[src/rtl/cut_response_misr.sv]
// Response-capture stage: folds CUT response vectors into a MISR and, after a
// fixed number of accepted vectors, compares the signature against a golden value.
module cut_response_misr #(
  parameter int              RESP_W      = 19,
  parameter int              SIG_W       = 24,
  parameter logic [SIG_W-1:0] POLY       = 24'h00001B,
  parameter logic [SIG_W-1:0] SEED       = 24'h000000,
  parameter int              NUM_VECTORS = 32,
  parameter int              CNT_W       = 6
) (
  input  logic              i_clk,
  input  logic              i_rst_n,
  input  logic              i_start,
  input  logic              i_abort,
  input  logic              i_resp_valid,
  output logic              o_resp_ready,
  input  logic [RESP_W-1:0] i_resp_data,
  input  logic [SIG_W-1:0]  i_golden_sig,
  output logic              o_busy,
  output logic              o_done,
  output logic              o_pass,
  output logic              o_fail,
  output logic [SIG_W-1:0]  o_signature,
  output logic [CNT_W-1:0]  o_vec_count
);

  typedef enum logic [1:0] {
    S_IDLE,
    S_RUN,
    S_DONE
  } state_t;

  state_t           r_state;
  logic [SIG_W-1:0] r_sig;
  logic [CNT_W-1:0] r_cnt;
  logic             r_pass;
  logic             r_fail;
  logic             r_busy;
  logic             r_done;
  logic             r_ready;

  logic [SIG_W-1:0] w_sig_next;
  logic             w_last;
  logic             w_match;

  // Shift with polynomial feedback, then fold the zero-extended response in.
  assign w_sig_next = {r_sig[SIG_W-2:0], 1'b0}
                    ^ (r_sig[SIG_W-1] ? POLY : {SIG_W{1'b0}})
                    ^ SIG_W'(i_resp_data);
  assign w_last     = (r_cnt == CNT_W'(NUM_VECTORS - 1));
  assign w_match    = (w_sig_next == i_golden_sig);

  always_ff @(posedge i_clk or negedge i_rst_n) begin
    if (!i_rst_n) begin
      r_state <= S_IDLE;
      r_sig   <= SEED;
      r_cnt   <= '0;
      r_pass  <= 1'b0;
      r_fail  <= 1'b0;
      r_busy  <= 1'b0;
      r_done  <= 1'b0;
      r_ready <= 1'b0;
    end else if (i_abort) begin
      // Abort wins over start and over a transfer; the signature is left as-is.
      r_state <= S_IDLE;
      r_cnt   <= '0;
      r_pass  <= 1'b0;
      r_fail  <= 1'b0;
      r_busy  <= 1'b0;
      r_done  <= 1'b0;
      r_ready <= 1'b0;
    end else begin
      case (r_state)
        S_IDLE, S_DONE: begin
          if (i_start) begin
            r_state <= S_RUN;
            r_sig   <= SEED;
            r_cnt   <= '0;
            r_pass  <= 1'b0;
            r_fail  <= 1'b0;
            r_busy  <= 1'b1;
            r_done  <= 1'b0;
            r_ready <= 1'b1;
          end
        end
        S_RUN: begin
          if (i_resp_valid) begin
            r_sig <= w_sig_next;
            r_cnt <= r_cnt + 1'b1;
            if (w_last) begin
              r_state <= S_DONE;
              r_pass  <= w_match;
              r_fail  <= !w_match;
              r_busy  <= 1'b0;
              r_done  <= 1'b1;
              r_ready <= 1'b0;
            end
          end
        end
        default: begin
          r_state <= S_IDLE;
          r_busy  <= 1'b0;
          r_done  <= 1'b0;
          r_ready <= 1'b0;
        end
      endcase
    end
  end

  assign o_resp_ready = r_ready;
  assign o_busy       = r_busy;
  assign o_done       = r_done;
  assign o_pass       = r_pass;
  assign o_fail       = r_fail;
  assign o_signature  = r_sig;
  assign o_vec_count  = r_cnt;

endmodule

[config.mk]
export PLATFORM = asap7
export DESIGN_NAME = cut_response_misr
export DESIGN_NICKNAME = d
export VERILOG_FILES = /design/src/rtl/cut_response_misr.sv
export SDC_FILE = /design/constraint.sdc
export NUM_CORES = 1
export LEC_CHECK = 0
export ABC_AREA = 1
export BUFFER_PORTS_ARGS = -buffer_cell BUFx2_ASAP7_75t_R
export CAP_MARGIN = 30
export CORE_MARGIN = 2.5
export CORE_UTILIZATION = 58
export CORNER = WC
export DETAILED_ROUTE_END_ITERATION = 12
export PLACE_DENSITY_LB_ADDON = 0.3
export SYNTH_ARGS = -nofsm -noshare
export SYNTH_HDL_FRONTEND = slang
export SYNTH_SLANG_ARGS = --single-unit
[constraint.sdc]
# times in ps, capacitances in fF
create_clock -name i_clk -period 890 [get_ports i_clk]
set_input_delay 133.5 -clock i_clk [delete_from_list [all_inputs] [get_ports i_clk]]
set_output_delay 133.5 -clock i_clk [all_outputs]
set_load 5 [all_outputs]
# Word level (Yosys, flattened, before mapping)
# Cells that the tools add are included.
[totals] regBits=36 inputBits=48 elab_cells=60
[op_classes] addsub=1 eq_ne=9 n_mux=31 bitwise=3 n_reduce_logical=9
[ops] op="$mux 24" n=2
[ops] op="$pmux 24 s2" n=1
[ops] op="$eq 24x24->1" n=1
[ops] op="$xor 24x19->24" n=1
[ops] op="$xor 24x5->24" n=1
[ops] op="$mux 6" n=3
[ops] op="$mux 1" n=14
[ops] op="$pmux 6 s2" n=1
[ops] op="$ne 3x3->1 const B" n=3
[ops] op="$mux 2" n=4
[ops] op="$pmux 1 s2" n=4
[ops] op="$reduce_and 4->1" n=2
[ops] op="$add 6x1->6 const B" n=1
[ops] op="$eq 6x5->1 const B" n=1
[ops] op="$reduce_and 3->1" n=2
[ops] op="$mux 5" n=1
[ops] op="$ne 2x2->1 const B" n=2
[ops] op="$pmux 2 s2" n=1
[ops] op="$reduce_bool 3->1" n=1
[ops] op="$eq 2x1->1 const B" n=1
[ops] op="$eq 2x2->1 const B" n=1
[ops] op="$logic_not 2->1" n=1
[ops] op="$reduce_bool 2->1" n=1
[ops] op="$reduce_or 2->1" n=1
[ops] op="2 further kinds" n=2

# Longest topological paths before layout
# Gate-level depths: netlist (run 1).
[logic_depth] ltp_word=9 ltp_mapped=9 mapped_depth_nobuf=9

# Worst setup path after synthesis (run 1)
# Ideal clock, no wire load.
[synth_path] path_kind="reg2reg" start="reg r_state[0]" end="reg r_sig[18] (netlist: o_signature[18])" arrival_ps=399.5 required_time_ps=857.0 slack_ps=457.5 path_stages_with_launch=10 n_path_buf=3 path_cell_list="DFFASRHQNx1 INVx4 NAND2x1 OA21x2 BUFx6f OAI21x1 OR2x6 BUFx6f AO32x1 BUFx3"
[synth_between] elab_chain_len=4
[synth_lines] element="from (decl)" line="33" source="state_t r_state;"
[synth_lines] element="from (signal assigned)" line="55" source="r_state <= S_IDLE;"
[synth_lines] element="from (signal assigned)" line="65" source="r_state <= S_IDLE;"
[synth_lines] element="from (signal assigned)" line="76" source="r_state <= S_RUN;"
[synth_lines] element="$eq 2x2->1 or $logic_not 2->1 (tied branches)" line="73" source="case (r_state)"
[synth_lines] element="$reduce_or 2->1" line="73"
[synth_lines] element="$ne 2x2->1 (no source line) or $reduce_bool 2->1 (tied branches)"
[synth_lines] element="$reduce_and 4->1 (no source line)"
[synth_lines] element="to (signal assigned)" line="88" source="r_sig <= w_sig_next;"
[synth_lines] element="to (decl)" line="34" source="logic [SIG_W-1:0] r_sig;"
# Several ways; a longest one is shown, not always the timed one.
# A chain may end at the register's enable or synchronous reset.

# Final worst setup path (run 1)
[layout_path] start="reg r_state[0]" end="reg r_pass (netlist: o_pass)"
[layout_between] elab_chain_len=4
[layout_lines] element="$eq 2x2->1 or $logic_not 2->1 (tied branches)" line="73"
[layout_lines] element="$reduce_or 2->1" line="73"
[layout_lines] element="$ne 3x3->1 (no source line), or another cell as far along"
[layout_lines] element="$reduce_and 4->1 (no source line) or $mux 1 (tied branches)"
[layout_lines] element="to (signal assigned)" line="92" source="r_pass <= w_match;"
[layout_lines] element="to (decl)" line="36" source="logic r_pass;"
# Several ways; a longest one is shown, not always the timed one.

==> results.txt, run 1 <==
The run finished with clean final reports. The tools report the antenna diode instance count as 0. The classification of the worst-slack hold path was in2async. The M3 usage in global routing was 10.7%.

During placement, the flow inserted port buffers numbering 82. STA classifies the critical path endpoint as a flip-flop. After detailed placement, the design holds a cell count of 436.

The final critical path takes up 58.3% of the cycle. The floorplan step set the die height to 13.2 microns. For the count of warnings emitted by yosys, the log shows 1. Overall power consumption after layout is estimated at 0.197 mW. The global routing usage on M2 is 10.8%. The synthesized area divided by synthesized cell count is 0.132 sq um, and the power density over cell area is 4260 nW/um^2. The worst setup path is launched from a flip-flop.

The most used flip-flop cell after synthesis is DFFASRHQNx1_ASAP7_75t_R. In the layout the commonest cells are BUFx2_ASAP7_75t_R, INVx1_ASAP7_75t_R, XOR2x2_ASAP7_75t_R, DFFASRHQNx1_ASAP7_75t_R, TIEHIx1_ASAP7_75t_R. The first global-routing pass estimated 1280 microns of wire. The H-tree was split into 2 levels.

At the worst endpoint, the arrival time is 568 ps. Of all nets on the critical path, the largest fanout is 28. Counting distinct cell types in the post-synthesis netlist gives 24. The via count of the first global-routing pass is 2553, and the leakage power is 445 nW. On the worst path, the slowest cell contributes a delay of 153 ps.

The run gives 0 ps as the final sum of negative setup slack. The global routing's busiest layer was M2. The number of clock buffers added by TritonCTS is 5. In this run the cell area of the synthesized design comes to 39.3 sq um. The relative area change from synthesis to final layout came out at 17.7%. The tools report the startpoint of the worst-slack reg-to-reg timing path as r_state[0]$_DFFE_PN0P_.

TritonCTS built the clock tree. The required arrival time at the worst endpoint came out at 939 ps. The clock drives 34 sinks. Sequential elements use 32.8% of the synthesized area. The run gives 0 as the final-report hold violation count. The worst setup skew after layout was 8.12 ps; the per-cell routed wire length was 1.85 microns. Once layout is complete, the utilization of the core stands at 72.4%.

The initial utilization of the core area, before any placement, comes to 61.5%. In the routed design, unresolved DRC markers number 0. The aggregate global-route resource usage is 5.69%, and the floorplan die area is 175 sq um. On the critical path, the stage with the largest delay is an instance of AND3x1_ASAP7_75t_R. At the pin with the least slew margin, the transition time is 279 ps. The global routing M4 resource utilization was 4.17%. In this run the clock root is driven by a BUFx2_ASAP7_75t_R. The worst-case IR drop observed on VDD is 1090 uV.

The total area of multi-input combinational cells was 20.7 sq um; the instance count of the mapped netlist was 297. Routability-driven placement finished with a final weighted congestion of 0.522. The run gives 29 as the number of rows in the core area. Entering global routing, the biggest net connects 35 pins. The number of nets at the end of the flow came out at 433. After filler insertion, the fill cell instance count of the layout stands at 372.

For this run, the detailed router's first-pass iteration total came to 3. The setup check on the worst reg-to-reg path leaves a slack of 371 ps. After synthesis the netlist holds a flip-flop and latch count of 34.

The finished layout holds 444 standard cells, fillers aside. In this run the standard cell core region covers 63.8 sq um. The number of top-level pins was 83.

Setup violations remaining at the end of the flow were counted as 0. After clock tree synthesis, the clock-pin slew on the worst setup and hold paths is 50 ps. The maximum buffer depth of the clock tree is 2. In this run, post-CTS repair resized a total of 0 instances. Post-route minimum period: 519 ps. The maximum frequency from static timing analysis was 1930 MHz; the count of antenna-violating nets left after detailed routing was 0. The timing startpoint of the critical path was r_state[0]$_DFFE_PN0P_. After clock tree synthesis, the flow added hold-fix buffers numbering 0. Walking the worst path, the cells encountered are INVx4, AND3x1, AND2x2, INVx1, NOR2x1, INVx1, OAI21x1.

The routed layout has 2623 vias. By startpoint and endpoint, the worst setup path is classified as reg2reg. The tools report the reported max-cap violation count as 0. Setup repair after global routing left no endpoint under its margin. In this run the post-CTS setup repair buffer count came out at 0. After detailed routing, the number of vias per cell comes to 5.91. The most numerous cell type found on the critical path is INVx1_ASAP7_75t_R. Summed over all layers, the routed wires come to 821 microns. The wire-length estimate of the detail-placed layout is 691 microns. The tools report the count of final max-slew check failures as 0. Global routing finished with a remaining overflow of 0. The floorplan step set the die width to 13.2 microns. The commonest non-fill, non-tap cell in the layout was BUFx2_ASAP7_75t_R. After synthesis, the share of flip-flops with an asynchronous set or reset is 100%. For this block, the initial DRC count from the detailed router was 85.

The layout cell share with drive strength beyond 1 came out at 42.7%. Insertion delay of the later-clocked pin in the worst-skew pair: 76 ps. The worst max-slew margin expressed relative to the limit was 12.8%; the sequential cell area in the final layout was 12.9 sq um.
==> final timing paths <==
check	end	cells after the start
setup / recovery	o_pass$_DFFE_PN0P_	7
hold / removal	o_vec_count[0]$_DFFE_PN0P_	1
setup reg to reg	o_pass$_DFFE_PN0P_	7
hold reg to reg	o_vec_count[5]$_DFFE_PN0P_	1
max in group asynchronous	o_signature[16]$_DFFE_PN0P_	1
min in group i_clk	o_vec_count[5]$_DFFE_PN0P_	1
==> power breakdown <==
group	total, mW	internal, mW	switching, mW
logic	0.125	0.0582	0.0668
clock network	0.0236	0.0119	0.0116
registers	0.0477	0.0400	0.00765
==> cells by family after synthesis <==
family / count (synthesis) / share of synthesized area, %
flip-flops: 34 / 32.8
XOR/XNOR: 61 / 24.9
AND/OR/NAND/NOR: 65 / 15.4
other: 1 / 0.111
AO/OA/AOI/OAI: 43 / 12.4
buffers and inverters: 93 / 14.3
==> cell usage after synthesis, types with 5 or more instances <==
library cell,instances,area [sq um]
XOR2x2_ASAP7_75t_R,46,7.38
NAND2x1_ASAP7_75t_R,27,2.36
BUFx3_ASAP7_75t_R,20,1.75
AO32x1_ASAP7_75t_R,24,2.80
XNOR2x2_ASAP7_75t_R,15,2.41
OAI21x1_ASAP7_75t_R,8,0.933
NOR2x1_ASAP7_75t_R,22,1.92
DFFASRHQNx1_ASAP7_75t_R,34,12.9
INVx1_ASAP7_75t_R,57,2.49
AND2x2_ASAP7_75t_R,6,0.525
AND3x1_ASAP7_75t_R,5,0.437
AO21x1_ASAP7_75t_R,5,0.437
BUFx2_ASAP7_75t_R,11,0.802
==> metrics by stage <==
step | cell area, sq um | setup WS [ps] | hold slack [ps]
after floorplan | 40.7 | 457 | 87.1
after global placement | 45.4 | 333 | 90.7
after detailed placement | 45.4 | 328 | 94.5
after CTS | 46.2 | 372 | 92.4
after global routing | 46.2 | 346 | 91.9
final | 46.2 | 371 | 88.1
==> worst max-delay path: cells and delay by family (launching register included) <==
family	cells	cell delay (ps)
simple gates	3	251
buf+inv	3	77
flops	1	137
compound gates	1	23
==> flip-flops by register name, indices dropped and copies added, names as in the netlist <==
register	cells
o_signature	24
o_done	1
o_fail	1
o_pass	1
o_vec_count	6
r_state	1
==> routing by layer <==
metal	wire [microns]	part of all wire (%)
M5	57	6.9
M7	0	0
M4	138	17
M3	363	44
M6	0	0
M2	262	32
==> area by class of cell <==
cell class	instances	area share [%]
clock buffer	8	1.77
inverter	59	5.71
multi-input combinational	169	44.8
sequential	34	27.9
tap	58	3.66
tie	34	3.22
timing repair buffer	82	12.9
Note: power is estimated with default switching activity, not from simulation.
==> run 2, diff against run 1 <==
--- a/config.mk
+++ b/config.mk
@@ -9,7 +9,7 @@
 export BUFFER_PORTS_ARGS = -buffer_cell BUFx2_ASAP7_75t_R
 export CAP_MARGIN = 30
 export CORE_MARGIN = 2.5
-export CORE_UTILIZATION = 58
+export CORE_UTILIZATION = 54
 export CORNER = WC
 export DETAILED_ROUTE_END_ITERATION = 12
 export PLACE_DENSITY_LB_ADDON = 0.3
==> constraint.sdc (replaced) <==
# times in ps, capacitances in fF
create_clock -name i_clk -period 500 [get_ports i_clk]
set_input_delay 75 -clock i_clk [delete_from_list [all_inputs] [get_ports i_clk]]
set_output_delay 75 -clock i_clk [all_outputs]
set_load 5 [all_outputs]
==> run 2 against run 1 <==
  * Hold slack got worse by 52 ps
  * Clock power is 37% higher
  * Total power rose by 74%
  * Sequential cell count unchanged
  * Critical path type unchanged
  * Critical endpoint is now o_vec_count[2]$_DFFE_PN0P_
  * Highest routed layer unchanged
==> results.txt, run 2 (same netlist as run 1, synthesis figures left out) <==
The run finished with clean final reports. The actual transition at the worst max-transition pin is 231 ps (-47.7 ps). The library cell used most frequently in the layout, excluding fill and tap cells, is BUFx2_ASAP7_75t_R. The remaining design rule violation count was 0 (unchanged). For the placeable core area, the log shows 68.7 sq um (+7.6%). The tools report the register-to-register setup slack as 85 ps (-286 ps). The floorplan die area is 183 sq um (+4.6%). Setup repair after global routing left no endpoint under its margin. The antenna diode instance count is 0 (unchanged).

The number of design-rule violations left by the first detailed-router iteration was 73 (-14%); the final routed wirelength across all metal layers was 834 microns (+1.6%). Relative area change from synthesis to final layout: 17.8% (about the same). The number of detailed-routing iterations run before antenna repair was 5 (+2). The utilization after layout was 67.3% (-5.0 points). Clock slew at the register clock pins of the worst setup and hold paths: 50 ps (about the same). The run gives 30 (+3.4%) as the number of rows in the core area. Walking the worst path, the cells encountered are INVx4, NAND2x1, OA21x2, OAI21x1, NAND2x2, AND3x1, OA21x2. The via count was 2633 (+0.38%); the delay contributed by the slowest stage of the critical path was 132 ps (-21 ps). The global-route wire length before repair was 1270 microns (-0.70%); the required arrival time at the worst endpoint was 556 ps (-384 ps). The sink count of the clock tree is 34 (unchanged). Leakage power: 443 nW (-0.31%). The worst register-to-register path ends at o_vec_count[2]$_DFFE_PN0P_.

For the reported max-cap violation count, the log shows 0 (unchanged). The largest net degree at the start of global routing is 35 (unchanged), and the peak fanout along the critical path is 8 (-71%). Mean number of vias per cell: 5.86 (-0.74%).

The run gives 713 microns (+3.1%) as the post-detailed-placement half-perimeter wirelength. The logs give 0.534 (+2.3%) for the weighted congestion reported at the end of routability-driven placement and 5 (unchanged) for the number of buffers created by CTS. Per-cell routed wire length: 1.86 microns (+0.45%).

The class of the most critical setup path was reg2reg. The depth of the most critical reg-to-reg path is 7 (unchanged), and the count of H-tree levels built during CTS is 2 (unchanged). Quantity of gates resized following cts: 0 (unchanged). The count of antenna-violating nets left after detailed routing is 0 (unchanged), and the aggregate global-route resource usage is 5.53% (-0.16 points). The maximum buffer depth of the clock tree came out at 2 (unchanged). The clock root buffer was BUFx2_ASAP7_75t_R. The final-report hold violation count is 0 (unchanged).

The tools report the critical path data arrival time as 470 ps (-98 ps). The classification of the worst-slack hold path is in2async. For the effective utilization at floorplan, the log shows 57.2% (-4.3 points). The worst setup path is launched from a flip-flop. The logs give 2410 MHz (+25%) for the maximum frequency from static timing analysis and 0 ps (unchanged) for the final sum of negative setup slack.

Leaving out fill and tap cells, the most frequent cells in the layout are BUFx2_ASAP7_75t_R, INVx1_ASAP7_75t_R, XOR2x2_ASAP7_75t_R, DFFASRHQNx1_ASAP7_75t_R, TIEHIx1_ASAP7_75t_R. The worst setup skew after layout is 7.70 ps (-0.415 ps), and the fraction of the cycle the final worst path needs is 83.0% (+25 points). The post-route minimum period came out at 415 ps (-104 ps). The power density over cell area is 7390 nW/um^2 (+74%).

The worst max-slew margin expressed relative to the limit came out at 27.7% (+15 points). For this design, the slowest cell found on the critical path is DFFASRHQNx1_ASAP7_75t_R. The horizontal die dimension is 13.5 microns (+2.3%), and the number of nets at the end of the flow is 436 (+0.69%). The layout cell share with drive strength beyond 1 came out at 43.2% (+0.44 points). TritonCTS built the clock tree. The via count of the first global-routing pass was 2554 (+0.039%); the total global routing overflow was 0 (unchanged). The number of buffers inserted for hold repair after clock tree synthesis is 0 (unchanged). The overall die height came out at 13.5 microns (+2.3%). The count of buffers added by post-CTS timing repair for setup was 0 (unchanged). The maximum resistive drop on vdd came out at 2320 uV (+110%). The flip-flop count of the largest register, all copies and words added is 24 (unchanged). The cell type with the highest occurrence count on the critical path is OA21x2_ASAP7_75t_R. STA classifies the critical path endpoint as a flip-flop. The count of buffers inserted at the top-level ports works out to 82 (unchanged). The number of top-level pins was 83 (unchanged). For the count of endpoints failing setup in the final report, the log shows 0 (unchanged).

For the count of final max-slew check failures, the log shows 0 (unchanged). The startpoint identified for the worst register-to-register timing path is r_state[0]$_DFFE_PN0P_. The insertion delay of the later-clocked pin in the worst-skew pair was 75 ps (about the same).
## run 2: worst max-delay path by stage
stage	from	to	slack, ps	depth (start not counted)
floorplan	r_state[0]$_DFFE_PN0P_	o_signature[18]$_DFFE_PN0P_	67	9
global placement	o_signature[23]$_DFFE_PN0P_	o_fail$_DFFE_PN0P_	99	7
detailed placement	r_state[0]$_DFFE_PN0P_	o_vec_count[2]$_DFFE_PN0P_	86	7
CTS	r_state[0]$_DFFE_PN0P_	o_vec_count[2]$_DFFE_PN0P_	83	7
global route	r_state[0]$_DFFE_PN0P_	o_vec_count[2]$_DFFE_PN0P_	70	7
finish	r_state[0]$_DFFE_PN0P_	o_vec_count[2]$_DFFE_PN0P_	85	7
## run 2: power breakdown
part,internal (mW),switching [mW]
combinational,0.105,0.120
clock,0.0117,0.0207
sequential,0.0712,0.0135
## run 2: metrics by stage
stage          worst slack (ps)  power, mW  hold slack (ps)  instances  cell area (sq um)
5_1_grt                    70.2      0.357             36.9        449               46.2
2_1_floorplan              67.5      0.331             46.8        330               40.7
3_5_place_dp               86.2      0.313             91.8        441               45.7
4_1_cts                    83.2      0.345             36.7        449               46.2
6_report                   85.2      0.342             35.9        449               46.2
3_3_place_gp               99.4      0.310             90.4        441               45.7
## run 2: per-layer routing
metal	global-route usage, %	vias to the layer above	wire (microns)
M5	2.76	0	71
M7	0	-	0
M2	10.8	1368	284
M3	10.3	167	360
M6	0	0	0
M4	3.37	54	118
M1	-	1044	-
## run 2: layout make-up
class,instances,area [sq um]
fill,392,22.4
multi-input combinational,169,20.7
sequential,34,12.9
timing repair buffer,85,6.20
inverter,59,2.64
tap,60,1.75
tie,34,1.49
clock buffer,7,0.510
clock inverter,1,0.0729
## run 2: worst max-delay path: cells and delay by family (launching register included)
family | cells | cell delay (ps)
and+or+nand+nor | 3 | 117
AOI/OAI and AO/OA | 3 | 115
DFF | 1 | 132
buffers and inverters | 1 | 29
